## config.mk

```make
export PLATFORM = asap7
export DESIGN_NAME = count_seq_ctrl
export DESIGN_NICKNAME = d
export VERILOG_FILES = /design/src/rtl/count_seq_pkg.sv /design/src/rtl/count_core.sv /design/src/rtl/count_seq_ctrl.sv
export SDC_FILE = /design/constraint.sdc
export NUM_CORES = 1
export LEC_CHECK = 0
export BUFFER_PORTS_ARGS = -buffer_cell BUFx2_ASAP7_75t_R
export CORE_MARGIN = 2.5
export CORE_UTILIZATION = 35
export CORNER = BC
export DETAILED_ROUTE_END_ITERATION = 6
export GPL_TIMING_DRIVEN = 0
export PLACE_DENSITY = 0.54
export RECOVER_POWER = 25
export SKIP_CTS_REPAIR_TIMING = 1
export SYNTH_ARGS = -nofsm -noshare
export SYNTH_HDL_FRONTEND = slang
export SYNTH_SLANG_ARGS = --single-unit
export TNS_END_PERCENT = 10
```

## constraint.sdc

```tcl
# times in ps, capacitances in fF
create_clock -name clk -period 470 [get_ports clk]
set_clock_uncertainty 20 [all_clocks]
set_input_delay 23.5 -clock clk [delete_from_list [all_inputs] [get_ports clk]]
set_output_delay 23.5 -clock clk [all_outputs]
set_load 1 [all_outputs]
```

## src/rtl/count_seq_pkg.sv

```systemverilog
`default_nettype none
// +---------------------------------------------------------------------+
// | count_seq_pkg: mode/state encodings and per-mode counter seeds.     |
// | Rev 1.0                                                             |
// +---------------------------------------------------------------------+
package count_seq_pkg;

  typedef enum logic [1:0] {
    MODE_RING    = 2'b00,
    MODE_JOHNSON = 2'b01,
    MODE_BINARY  = 2'b10,
    MODE_DECADE  = 2'b11
  } mode_e;

  typedef enum logic [1:0] {
    ST_IDLE = 2'b00,
    ST_LOAD = 2'b01,
    ST_RUN  = 2'b10,
    ST_DONE = 2'b11
  } state_e;

  localparam logic [3:0] SEED_RING    = 4'b1000;
  localparam logic [3:0] SEED_JOHNSON = 4'b0000;
  localparam logic [3:0] SEED_BINARY  = 4'b0000;
  localparam logic [3:0] SEED_DECADE  = 4'b0000;

  function automatic logic [3:0] mode_seed(input logic [1:0] mode);
    logic [3:0] seed;
    case (mode)
      MODE_RING:    seed = SEED_RING;
      MODE_JOHNSON: seed = SEED_JOHNSON;
      MODE_BINARY:  seed = SEED_BINARY;
      default:      seed = SEED_DECADE;
    endcase
    return seed;
  endfunction

endpackage
`default_nettype wire

```

## src/rtl/count_core.sv

```systemverilog
`default_nettype none
// +---------------------------------------------------------------------+
// | count_core: 4-bit counter with ring/johnson/binary/decade stepping. |
// | Rev 1.0                                                             |
// +---------------------------------------------------------------------+
module count_core
  import count_seq_pkg::*;
(
  input  logic       clk,
  input  logic       reset,
  input  logic [1:0] mode,
  input  logic       load,
  input  logic       step,
  input  logic [3:0] seed,
  output logic [3:0] q
);

  logic [3:0] q_q, q_d;

  always_comb begin
    q_d = q_q;
    if (load) begin
      q_d = seed;
    end else if (step) begin
      case (mode)
        MODE_RING:    q_d = {q_q[0], q_q[3:1]};
        MODE_JOHNSON: q_d = {~q_q[0], q_q[3:1]};
        MODE_BINARY:  q_d = q_q + 4'd1;
        default:      q_d = (q_q == 4'd9) ? 4'd0 : q_q + 4'd1;
      endcase
    end
  end

  always_ff @(posedge clk or posedge reset) begin
    if (reset) q_q <= 4'd0;
    else       q_q <= q_d;
  end

  assign q = q_q;

endmodule
`default_nettype wire

```

## src/rtl/count_seq_ctrl.sv

```systemverilog
`default_nettype none
// +---------------------------------------------------------------------+
// | count_seq_ctrl: round-robin arbiter + run FSM over a shared counter.|
// | Rev 1.0                                                             |
// +---------------------------------------------------------------------+
module count_seq_ctrl
  import count_seq_pkg::*;
#(
  parameter int LEN_W = 4
) (
  input  logic             clk,
  input  logic             reset,
  input  logic [1:0]       req,
  input  logic [1:0]       mode0,
  input  logic [1:0]       mode1,
  input  logic [LEN_W-1:0] len0,
  input  logic [LEN_W-1:0] len1,
  output logic [1:0]       gnt,
  output logic             busy,
  output logic [3:0]       cnt_q,
  output logic             done,
  output logic             done_id
);

  localparam logic [LEN_W:0] REM_ONE  = {{LEN_W{1'b0}}, 1'b1};
  localparam logic [LEN_W:0] REM_FULL = {1'b1, {LEN_W{1'b0}}};

  state_e           state_q, state_d;
  logic [1:0]       gnt_q, gnt_d;
  logic             win_q, win_d;
  logic             rr_q, rr_d;
  logic [1:0]       mode_q, mode_d;
  logic [LEN_W-1:0] len_q, len_d;
  logic [LEN_W:0]   rem_q, rem_d;
  logic             done_q, done_d;
  logic             done_id_q, done_id_d;
  logic             core_load, core_step, pick;

  // Requester 1 wins when alone, or when both ask and the pointer favours it.
  assign pick = req[1] & (~req[0] | rr_q);

  always_comb begin
    state_d   = state_q;
    gnt_d     = gnt_q;
    win_d     = win_q;
    rr_d      = rr_q;
    mode_d    = mode_q;
    len_d     = len_q;
    rem_d     = rem_q;
    done_d    = 1'b0;
    done_id_d = done_id_q;
    core_load = 1'b0;
    core_step = 1'b0;
    case (state_q)
      ST_IDLE: begin
        if (|req) begin
          win_d   = pick;
          gnt_d   = pick ? 2'b10 : 2'b01;
          rr_d    = ~pick;
          mode_d  = pick ? mode1 : mode0;
          len_d   = pick ? len1 : len0;
          state_d = ST_LOAD;
        end
      end
      ST_LOAD: begin
        if (!req[win_q]) begin
          gnt_d   = 2'b00;
          state_d = ST_IDLE;
        end else begin
          core_load = 1'b1;
          rem_d     = (len_q == '0) ? REM_FULL : {1'b0, len_q};
          state_d   = ST_RUN;
        end
      end
      ST_RUN: begin
        if (!req[win_q]) begin
          gnt_d   = 2'b00;
          state_d = ST_IDLE;
        end else begin
          core_step = 1'b1;
          rem_d     = rem_q - REM_ONE;
          if (rem_q == REM_ONE) state_d = ST_DONE;
        end
      end
      default: begin
        // Pulse is registered on the way out, so it lines up with IDLE.
        done_d    = 1'b1;
        done_id_d = win_q;
        gnt_d     = 2'b00;
        state_d   = ST_IDLE;
      end
    endcase
  end

  always_ff @(posedge clk or posedge reset) begin
    if (reset) begin
      state_q   <= ST_IDLE;
      gnt_q     <= 2'b00;
      win_q     <= 1'b0;
      rr_q      <= 1'b0;
      mode_q    <= 2'b00;
      len_q     <= '0;
      rem_q     <= '0;
      done_q    <= 1'b0;
      done_id_q <= 1'b0;
    end else begin
      state_q   <= state_d;
      gnt_q     <= gnt_d;
      win_q     <= win_d;
      rr_q      <= rr_d;
      mode_q    <= mode_d;
      len_q     <= len_d;
      rem_q     <= rem_d;
      done_q    <= done_d;
      done_id_q <= done_id_d;
    end
  end

  count_core u_core (
    .clk   (clk),
    .reset (reset),
    .mode  (mode_q),
    .load  (core_load),
    .step  (core_step),
    .seed  (mode_seed(mode_q)),
    .q     (cnt_q)
  );

  assign gnt     = gnt_q;
  assign busy    = (state_q != ST_IDLE);
  assign done    = done_q;
  assign done_id = done_id_q;

endmodule
`default_nettype wire

```

## asap7_excerpts/config.mk

```make
# Some lines of asap7/config.mk
# The design's config.mk overrides what is set with ?=.
export DONT_USE_CELLS          = *x1p*_ASAP7* *xp*_ASAP7*
export DONT_USE_CELLS          += SDF* ICG*
export IO_PLACER_H             ?= M4
export IO_PLACER_V             ?= M5
export PLACE_DENSITY ?= 0.60
export MIN_ROUTING_LAYER       ?= M2
export MIN_CLK_ROUTING_LAYER   ?= M4
export MAX_ROUTING_LAYER       ?= M7
```

## asap7_excerpts/tech.lef

```lef
# Some lines of asap7/lef/asap7_tech_1x_201209.lef
LAYER M1
  TYPE ROUTING ;
  DIRECTION VERTICAL ;
  PITCH 0.036 ;
  WIDTH 0.018 ;
END M1
LAYER M2
  TYPE ROUTING ;
  DIRECTION HORIZONTAL ;
  WIDTH 0.018 ;
  PITCH 0.045 0.036 ;
END M2
LAYER M3
  TYPE ROUTING ;
  DIRECTION VERTICAL ;
  PITCH 0.036 ;
  WIDTH 0.018 ;
END M3
LAYER M4
  TYPE ROUTING ;
  DIRECTION HORIZONTAL ;
  PITCH 0.048 ;
  WIDTH 0.024 ;
END M4
LAYER M5
  TYPE ROUTING ;
  DIRECTION VERTICAL ;
  PITCH 0.048 ;
  WIDTH 0.024 ;
END M5
LAYER M6
  TYPE ROUTING ;
  DIRECTION HORIZONTAL ;
  PITCH 0.064 ;
  WIDTH 0.032 ;
END M6
LAYER M7
  TYPE ROUTING ;
  DIRECTION VERTICAL ;
  PITCH 0.064 ;
  WIDTH 0.032 ;
  TYPE ROUTING ;
  DIRECTION VERTICAL ;
END M7
# Some lines of asap7/lef/asap7sc7p5t_28_R_1x_220121a.lef
SITE asap7sc7p5t
  CLASS CORE ;
  SIZE 0.054 BY 0.270 ;
END asap7sc7p5t
```

## asap7_excerpts/setRC.tcl

```tcl
# Some lines of asap7/setRC.tcl
# kohm/um and fF/um, for estimates until the routed wires are extracted.
set_layer_rc -layer M2 -resistance 4.62311E-02 -capacitance 1.84542E-01
set_layer_rc -layer M3 -resistance 3.63251E-02 -capacitance 1.53955E-01
set_layer_rc -layer M4 -resistance 2.03083E-02 -capacitance 1.89434E-01
set_layer_rc -layer M5 -resistance 1.93005E-02 -capacitance 1.71593E-01
set_layer_rc -layer M6 -resistance 1.18619E-02 -capacitance 1.76146E-01
set_layer_rc -layer M7 -resistance 1.25311E-02 -capacitance 1.47030E-01
set_wire_rc -signal -resistance 3.23151E-02 -capacitance 1.73323E-01
set_wire_rc -clock -resistance 5.13971E-02 -capacitance 1.44549E-01
```

## asap7_excerpts/cells.lib

```liberty
/* An excerpt, not the whole library; the values are those that the flow read. It holds, for a
   selection of cell families, the type with the most instances after synthesis. Some cells of the
   worst setup path after synthesis are included. Some of that path's arcs have their delay table,
   with only the index points near the path's slews and loads. Of an arc's conditions, only those
   that set its delay on the path are kept. All files have the units and conditions of the first.
   Everything else is left out. */
/* asap7/lib/NLDM/asap7sc7p5t_AO_RVT_FF_nldm_211120.lib.gz */
library (asap7sc7p5t_AO_RVT_FF_nldm_211120) {
  delay_model : table_lookup;
  capacitive_load_unit (1,ff);
  leakage_power_unit : "1pW";
  time_unit : "1ps";
  voltage_unit : "1V";
  nom_temperature : 0;
  nom_voltage : 0.77;
  operating_conditions (PVT_0P77V_0C) {
    process : 1;
    temperature : 0;
    voltage : 0.77;
  }
  lu_table_template (delay_template_7x7_x1) {
    variable_1 : input_net_transition;
    variable_2 : total_output_net_capacitance;
  }
  cell (AOI21x1_ASAP7_75t_R) {
    area : 0.11664;
    leakage_power () {
      value : 80.7926;
    }
    pin (Y) {
      direction : output;
      function : "(!A1 * !B) + (!A2 * !B)";
      timing () {
        related_pin : "B";
        timing_sense : negative_unate;
        timing_type : combinational;
        when : "(A1 * !A2)";
        cell_rise (delay_template_7x7_x1) {
          index_1 ("10, 20, 40");
          index_2 ("0.36, 0.72, 1.44");
          values ( \
            "8.05003, 9.04459, 10.9626", \
            "10.1169, 11.4443, 13.8547", \
            "12.9424, 14.6526, 17.8209" \
          );
        }
      }
    }
    pin (A1) {
      direction : input;
      capacitance : 1.23979;
    }
    pin (A2) {
      direction : input;
      capacitance : 1.08977;
    }
    pin (B) {
      direction : input;
      capacitance : 1.24162;
    }
  }
}
/* asap7/lib/NLDM/asap7sc7p5t_INVBUF_RVT_FF_nldm_220122.lib.gz */
library (asap7sc7p5t_INVBUF_RVT_FF_nldm_211120) {
  lu_table_template (delay_template_7x7_x1) {
    variable_1 : input_net_transition;
    variable_2 : total_output_net_capacitance;
  }
  cell (INVx1_ASAP7_75t_R) {
    area : 0.04374;
    leakage_power () {
      value : 32.6162;
    }
    pin (Y) {
      direction : output;
      function : "!A";
    }
    pin (A) {
      direction : input;
      capacitance : 0.683716;
    }
  }
  cell (INVx3_ASAP7_75t_R) {
    area : 0.0729;
    pin (Y) {
      direction : output;
      function : "!A";
      timing () {
        related_pin : "A";
        timing_sense : negative_unate;
        timing_type : combinational;
        cell_rise (delay_template_7x7_x1) {
          index_1 ("20, 40");
          index_2 ("1.44, 2.88");
          values ( \
            "7.22276, 9.47072", \
            "9.57215, 12.661" \
          );
        }
      }
    }
    pin (A) {
      direction : input;
      capacitance : 1.95945;
    }
  }
  cell (INVx6_ASAP7_75t_R) {
    area : 0.11664;
    pin (Y) {
      direction : output;
      function : "!A";
      timing () {
        related_pin : "A";
        timing_sense : negative_unate;
        timing_type : combinational;
        cell_fall (delay_template_7x7_x1) {
          index_1 ("40, 80");
          index_2 ("5.76, 11.52");
          values ( \
            "10.4255, 14.952", \
            "12.9599, 18.9904" \
          );
        }
      }
    }
    pin (A) {
      direction : input;
      capacitance : 3.86653;
    }
  }
}
/* asap7/lib/NLDM/asap7sc7p5t_OA_RVT_FF_nldm_211120.lib.gz */
library (asap7sc7p5t_OA_RVT_FF_nldm_211120) {
  lu_table_template (delay_template_7x7_x1) {
    variable_1 : input_net_transition;
    variable_2 : total_output_net_capacitance;
  }
  cell (OA211x2_ASAP7_75t_R) {
    area : 0.11664;
    leakage_power () {
      value : 109.87;
    }
    pin (Y) {
      direction : output;
      function : "(A1 * B * C) + (A2 * B * C)";
      timing () {
        related_pin : "B";
        timing_sense : positive_unate;
        timing_type : combinational;
        when : "(A1 * A2 * C)";
        cell_fall (delay_template_7x7_x1) {
          index_1 ("10, 20");
          index_2 ("1.44, 2.88, 5.76");
          values ( \
            "27.1545, 30.0301, 34.6137", \
            "30.2822, 33.1619, 37.7473" \
          );
        }
      }
    }
    pin (A1) {
      direction : input;
      capacitance : 0.541166;
    }
    pin (A2) {
      direction : input;
      capacitance : 0.570419;
    }
    pin (B) {
      direction : input;
      capacitance : 0.437017;
    }
    pin (C) {
      direction : input;
      capacitance : 0.447261;
    }
  }
  cell (OAI21x1_ASAP7_75t_R) {
    area : 0.11664;
    pin (Y) {
      direction : output;
      function : "(!A1 * !A2) + (!B)";
      timing () {
        related_pin : "A2";
        timing_sense : negative_unate;
        timing_type : combinational;
        cell_rise (delay_template_7x7_x1) {
          index_1 ("20, 40");
          index_2 ("5.76, 11.52, 23.04");
          values ( \
            "24.1873, 38.8103, 68.0325", \
            "28.794, 43.4584, 72.717" \
          );
        }
      }
    }
    pin (A1) {
      direction : input;
      capacitance : 1.23921;
    }
    pin (A2) {
      direction : input;
      capacitance : 1.07892;
    }
    pin (B) {
      direction : input;
      capacitance : 1.37889;
    }
  }
}
/* asap7/lib/NLDM/asap7sc7p5t_SIMPLE_RVT_FF_nldm_211120.lib.gz */
library (asap7sc7p5t_SIMPLE_RVT_FF_nldm_250407) {
  lu_table_template (delay_template_7x7) {
    variable_1 : input_net_transition;
    variable_2 : total_output_net_capacitance;
  }
  cell (NAND2x1_ASAP7_75t_R) {
    area : 0.08748;
    cell_leakage_power : 73.0228;
    leakage_power () {
      value : 73.0228;
    }
    pin (Y) {
      direction : output;
      function : "(!A) + (!B)";
    }
    pin (A) {
      direction : input;
      capacitance : 1.07898;
    }
    pin (B) {
      direction : input;
      capacitance : 1.08055;
    }
  }
  cell (NOR2x1_ASAP7_75t_R) {
    area : 0.08748;
    pin (Y) {
      direction : output;
      function : "(!A * !B)";
      timing () {
        related_pin : "A";
        timing_sense : negative_unate;
        timing_type : combinational;
        cell_fall (delay_template_7x7) {
          index_1 ("5, 10, 20");
          index_2 ("2.88, 5.76");
          values ( \
            "12.1944, 18.948", \
            "13.7406, 20.5226", \
            "16.8839, 23.7075" \
          );
        }
      }
    }
    pin (A) {
      direction : input;
      capacitance : 1.08944;
    }
    pin (B) {
      direction : input;
      capacitance : 1.10419;
    }
  }
}
/* asap7/lib/NLDM/asap7sc7p5t_SEQ_RVT_FF_nldm_220123.lib */
library (asap7sc7p5t_SEQ_RVT_FF_nldm_220123) {
  lu_table_template (delay_template_7x7) {
    variable_1 : input_net_transition;
    variable_2 : total_output_net_capacitance;
  }
  cell (DFFASRHQNx1_ASAP7_75t_R) {
    area : 0.37908;
    leakage_power () {
      value : 190.671;
    }
    pin (QN) {
      direction : output;
      function : "IQN";
      timing () {
        related_pin : "CLK";
        timing_sense : non_unate;
        timing_type : rising_edge;
        cell_fall (delay_template_7x7) {
          index_1 ("5, 10, 20");
          index_2 ("2.88, 5.76");
          values ( \
            "46.7566, 56.3899", \
            "48.2945, 57.9249", \
            "51.0991, 60.73" \
          );
        }
      }
    }
    pin (CLK) {
      direction : input;
      capacitance : 0.503152;
    }
    pin (D) {
      direction : input;
      capacitance : 0.623429;
    }
    pin (RESETN) {
      direction : input;
      capacitance : 0.802909;
    }
    pin (SETN) {
      direction : input;
      capacitance : 1.16446;
    }
    ff (IQN,IQNN) {
      clear : "!SETN";
      clocked_on : "CLK";
      next_state : "!D";
      preset : "!RESETN";
    }
  }
}
```

Word-level counts from Yosys, hierarchy flattened

Index checks and enable logic that the tools add are counted.

Output and inout bits: 9
Flip-flop bits (word level): 23
Logic and storage cells: 68
Bits of input ports: 16

Bitwise gates (word level): 5
Magnitude comparators: 1
Equal/unequal tests: 11
Reduce and logical (&&, ||, !) cells: 13
Multiplexer cells: 26
$add $sub $neg: 2

Operator list:

| operator              | number |
|---|---|
| $mux W4               | 5 |
| $mux W2               | 8 |
| $mux W5               | 3 |
| $pmux W4 S3           | 1 |
| $pmux W5 S2           | 1 |
| $ne A2 B2 Y1 const B  | 4 |
| $mux W1               | 6 |
| $pmux W2 S3           | 1 |
| $reduce_and A2 Y1     | 3 |
| $reduce_bool A2 Y1    | 3 |
| $eq A5 B1 Y1 const B  | 1 |
| $sub A5 B1 Y5 const B | 1 |
| $add A4 B1 Y4 const B | 1 |
| $eq A2 B1 Y1 const B  | 2 |
| $eq A2 B2 Y1 const B  | 2 |
| $eq A4 B4 Y1 const B  | 1 |
| $logic_not A2 Y1      | 2 |
| $logic_not A4 Y1      | 1 |
| $pmux W2 S2           | 1 |
| $reduce_or A2 Y1      | 2 |
| $ne A3 B3 Y1 const B  | 1 |
| $not A1 Y1            | 3 |
| $reduce_and A3 Y1     | 1 |
| $reduce_or A3 Y1      | 1 |
| other kinds (3)       | 3 |

Depth between registers and ports, before layout

Depth in word-level cells: 6
Mapped depth: 7
Depth with buffers taken out: 6

Hierarchy

A second synthesis with hierarchy kept.

Cells, all modules: 150
Area, all modules: 20.995 µm²

Modules (own cells, without submodules):

| module         | instances | sequential area each (µm²) | area each (µm²) | cells an instance |
|---|---|---|---|---|
| count_seq_ctrl | 1         | 7.203                      | 15.717          | 105 |
| count_core     | 1         | 1.516                      | 5.278           | 45 |

Worst setup path after synthesis

No wires, ideal clock.

Path type: flip-flop to flip-flop
From: register state_q[1]
To: register rem_q[0]
Data arrival time: 172.0 ps
Path slack: 262.9 ps
Required time: 434.9 ps
Cell stages (with the launch flop): 7
Library setup time: 15.1 ps
Path through: DFFASRHQNx1 -> INVx3 -> NOR2x1 -> OAI21x1 -> INVx6 -> OA211x2 -> AOI21x1

Cells in the longest elaborated chain, start to end: 3
Elaborated cells on any way between the ends: 7

RTL lines:

| what                                                                | RTL line              | RTL |
|---|---|---|
| start, declared                                                     | count_seq_ctrl.sv:28  | `state_e state_q, state_d;` |
| start signal, assigned                                              | count_seq_ctrl.sv:107 | `state_q <= state_d;` |
| $eq A2 B1 Y1 or $eq A2 B2 Y1 (tied branches)                        | count_seq_ctrl.sv:54  | `case (state_q)` |
| $ne A2 B2 Y1 (no source line) or $reduce_bool A2 Y1 (tied branches) | -                     |  |
| $reduce_and A3 Y1 (no source line)                                  | -                     |  |
| end signal, assigned                                                | count_seq_ctrl.sv:113 | `rem_q <= rem_d;` |
| end, declared                                                       | count_seq_ctrl.sv:34  | `logic [LEN_W:0] rem_q, rem_d;` |

Several ways; a longest one is shown, not always the timed one.
A chain may end at the register's enable or synchronous reset.

Worst setup path after layout

Ends and elaborated chain as after synthesis.

Cells and area after synthesis, for the excerpt's cell types

Instances and area:

| library cell     | number | area (µm²) |
|---|---|---|
| DFFASRHQNx1      | 23     | 8.719 |
| INVx1            | 22     | 0.962 |
| NAND2x1          | 14     | 1.225 |
| AOI21x1          | 9      | 1.050 |
| OA211x2          | 7      | 0.816 |
| OAI21x1          | 4      | 0.467 |
| NOR2x1           | 4      | 0.350 |
| INVx6            | 1      | 0.117 |
| INVx3            | 1      | 0.073 |
| other types (21) | 60     | 6.226 |
| all cells        | 145    | 20.004 |

Cell delays on the worst setup path before layout

No wires, ideal clock.

Path type: flip-flop to flip-flop
Clock arrival at the launching flip-flop: 0.0 ps

Arc by arc:

| library cell | timing arc | edges        | slew at the input (ps) | fanout | load capacitance (fF) | arc delay (ps) |
|---|---|---|---|---|---|---|
| DFFASRHQNx1  | CLK -> QN  | rise -> fall | 0.0                    | 6      | 5.15                  | 52.8 |
| INVx3        | A -> Y     | fall -> rise | 37.6                   | 3      | 2.70                  | 11.9 |
| NOR2x1       | A -> Y     | rise -> fall | 14.3                   | 4      | 4.09                  | 17.9 |
| OAI21x1      | A2 -> Y    | fall -> rise | 25.3                   | 10     | 10.70                 | 38.0 |
| INVx6        | A -> Y     | rise -> fall | 67.4                   | 8      | 6.79                  | 13.2 |
| OA211x2      | B -> Y     | fall -> fall | 17.9                   | 1      | 1.24                  | 29.2 |
| AOI21x1      | B -> Y     | fall -> rise | 10.8                   | 1      | 0.62                  | 9.0 |

Data arrival time: 172.0 ps
Required time: 434.9 ps
Path slack: 262.9 ps

==> impl_metrics.tcl <==
set metrics [dict create \
    ys.flop_type "DFFASRHQNx1_ASAP7_75t_R" \
    synth-seq-area-share 0.436 \
    synthesis.area_per_instance_um2 0.138 \
    finalWirelength_um 430 \
    p_clk_frac 0.100 \
    grtUsageTotal 0.0335 \
    setup_viol_count_final 0 \
    final_min_period_over_clock_period 0.482 \
    yosysWarnings 1 \
    drt-pass1-iter-count 2 \
    timing.critical_path.arrival_ps 233 \
    synth.top_cells.by_count "23 x DFFASRHQNx1_ASAP7_75t_R, 22 x INVx1_ASAP7_75t_R, 14 x NAND2x1_ASAP7_75t_R" \
    critPathTopFamily "compound AO/OA/AOI/OAI gates" \
    dpl.hpwl_um 342 \
    worst_setup_slack_final_ps 243 \
    die-width_um 12.6 \
    cpPeakStageDelay_ps 62 \
    violations_in_the_final_reports "negative hold slack" \
    drt.antenna.violating_nets 0 \
    area_delta_synth_final_pct 28.1 \
    comb_power_share 0.559 \
    post_drt_via_cell_ratio 5.87 \
    floorplan.core_area_um2 54.7 \
    max_cap_viol_count 0 \
    post-place-cells 245 \
    place_congestion 0.541 \
    ys_seq_elements 23 \
    maxSlewViolCount 0 \
    dr_wl_m3_um 215 \
    tritoncts.num_buffers 3 \
    share_of_layout_cells_above_drive_strength_1 0.357 \
    grt_pass1_vias 1434 \
    worst-path-buf-inv 2 \
    wl_m2_um 163 \
    max_freq_mhz 4410 \
    fillers 300 \
    placement.io_buffers 24 \
    syn_area_um2 20.0 \
    setup_total_negative_slack_ps 0 \
    hold-worst-slack_ps -1.10 \
    grt_remaining_overflow 0 \
    min_period_ps 227 \
    number_of_design_rule_violations_left_by_the_first_detailed_router_iteration 11 \
    cts.root.buffer_cell "BUFx2_ASAP7_75t_R" \
    p_sw_uw 193 \
    via_count 1533 \
    ioPinCount 25 \
    share_of_yosys_cell_area_claimed_by_the_top_area_cell_type 0.436 \
    synthDominantAreaCellType "DFFASRHQNx1_ASAP7_75t_R" \
    fp.dieArea_um2 158 \
    global_route_wire_length_before_repair_um 702 \
    critical_path.cell_chain "INVx3, NOR2x1, OAI21x1, INVx6, OA211x2, AOI21x1" \
    timing.max_slew.rel_slack 0.543 \
    result_of_the_run "finished, violations left" \
    finish.cell_count_without_fillers 261 \
    finish.net_count 224 \
    netlist_instances 145 \
    power.internal_uw 270 \
    detail_route.wl_per_cell_um 1.65 \
    start_util 0.366 \
    ctsHtreeMaxLevel 1 \
    placementRows 27 \
    sw_frac_of_total 0.416 \
    ys_types 30 \
    die_h_um 12.6 \
    rsz0062_at_grt "false" \
    post_place_setup_slack_ps 245 \
    clkSinkCount 23 \
    pwr_density_cell_nw_per_um2 18100 \
    setup.worst_path.start_class "flip-flop" \
    cts.path.max_buffers 2 \
    finalHoldViolations 9 \
    crit_path_max_fanout 10 \
    setup.worst_path.end_class "flip-flop" \
    setup_crit_path_kind "reg2reg" \
    cts_tree "built" \
    asyncSetResetFlopFracSynth 1.00 \
    max_slew.worst_pin.slew_ps 146 \
    wl_m4_um 33 \
    synthMostInstantiatedCell "DFFASRHQNx1_ASAP7_75t_R" \
    grt_max_degree 24 \
    clkLatencyLatePin_ps 36 \
    top_cells_by_area_synth "DFFASRHQNx1_ASAP7_75t_R 44%, NAND2x1_ASAP7_75t_R 6.1%, AOI21x1_ASAP7_75t_R 5.2%, INVx1_ASAP7_75t_R 4.8%, OA211x2_ASAP7_75t_R 4.1%" \
    hold_path_class "in2async" \
    power.leakage_uw 0.0118 \
    vdd_drop_max_uv 3140 \
    share_seq_of_total_power 0.340 \
    post-route-drc-count 0 \
    crit_required_ps 476 \
    worst_setup_hold_path_clk_slew_ps 30 \
    timing.critical_path.slowest_stage_cell "DFFASRHQNx1_ASAP7_75t_R" \
    antenna_cells 0 \
]
[per-layer routing]
metal | part of all wire | vias up | GRT usage
M6 | 0 | 0 | 0
M1 | - | 597 | -
M7 | 0 | - | 0
M3 | 0.50 | 53 | 0.0696
M2 | 0.38 | 862 | 0.0631
M4 | 0.077 | 19 | 0.0169
M5 | 0.042 | 2 | 0.0130
[placed cells by master (no fill, tap or decap), types with 3 or more instances in the layout]
cell type / synthesis / final
OA21x2_ASAP7_75t_R: 7 / 7
INVx1_ASAP7_75t_R: 22 / 22
NOR2x1_ASAP7_75t_R: 4 / 4
AO32x1_ASAP7_75t_R: 6 / 6
OAI22x1_ASAP7_75t_R: 3 / 3
AND3x1_ASAP7_75t_R: 4 / 4
NAND2x1_ASAP7_75t_R: 14 / 14
TIEHIx1_ASAP7_75t_R: 1 / 23
AOI21x1_ASAP7_75t_R: 9 / 9
DFFASRHQNx1_ASAP7_75t_R: 23 / 23
AND2x2_ASAP7_75t_R: 7 / 7
BUFx2_ASAP7_75t_R: 4 / 43
AND4x1_ASAP7_75t_R: 4 / 4
AO21x1_ASAP7_75t_R: 8 / 8
OA211x2_ASAP7_75t_R: 7 / 7
OAI21x1_ASAP7_75t_R: 4 / 4
[state kept, by name (all words and copies together), names as in the netlist]
name / cells
u_core.q: 4
win_q: 1
done: 1
rem_q: 5
len_q: 4
done_id: 1
gnt: 2
state_q: 2
rr_q: 1
mode_q: 2
[stage by stage]
step           total power, uW  hold WS [ps]  area [um^2]   util
6_report                   462         -1.10         25.6  0.468
5_1_grt                    482          1.49         25.6  0.468
4_1_cts                    458         -10.4         24.7  0.452
3_5_place_dp               412          18.5         24.3  0.444
3_3_place_gp               408          18.1         24.3  0.444
2_1_floorplan              368          17.0         21.0      -
[power groups by stage]
stage | clock [uW] | sequential, uW | combinational, uW
after floorplan | 0 | 156 | 213
after global placement | 0 | 160 | 248
after detailed placement | 0 | 161 | 251
after CTS | 47.7 | 158 | 252
after global routing | 49.4 | 161 | 272
final | 46.4 | 157 | 259
[final timing paths]
path / to / startpoint / slack, ps / depth (start not counted)
worst max-delay path: rem_q[0] / state_q[1] / 243 / 6
worst min-delay path: done / reset / -1 / 2
worst max register to register: rem_q[0] / state_q[1] / 243 / 6
worst min register to register: gnt[1] / gnt[1] / 19 / 1
max in group asynchronous: rem_q[3] / reset / 407 / 2
min in group clk: len_q[1] / len1[1] / 5 / 5
[worst register-to-register path: cells and delay by family, from the launching register on]
family                 cells  stage delay, ps
AOI/OAI and AO/OA          3              86
buffers and inverters      2              30
DFF                        1              62
and+or+nand+nor            1              19
[cell type report]
cell class	instances	area (um^2)	share of cell area
multi-input cells	89	9.36	0.365
plain buffers	7	0.671	0.0262
inverters	25	1.21	0.0472
tie cells	23	1.01	0.0393
well taps	54	1.57	0.0615
repair buffers	36	2.62	0.102
clock buffers	4	0.452	0.0176
flip-flops and latches	23	8.72	0.340
[cell families after synthesis]
logic type             synth area share
buffers and inverters            0.0940
other                           0.00219
AND/OR/NAND/NOR                   0.192
XOR/XNOR                        0.00802
flip-flops                        0.436
AO/OA/AOI/OAI                     0.267
No activity file was read; power rests on OpenSTA's default activity.
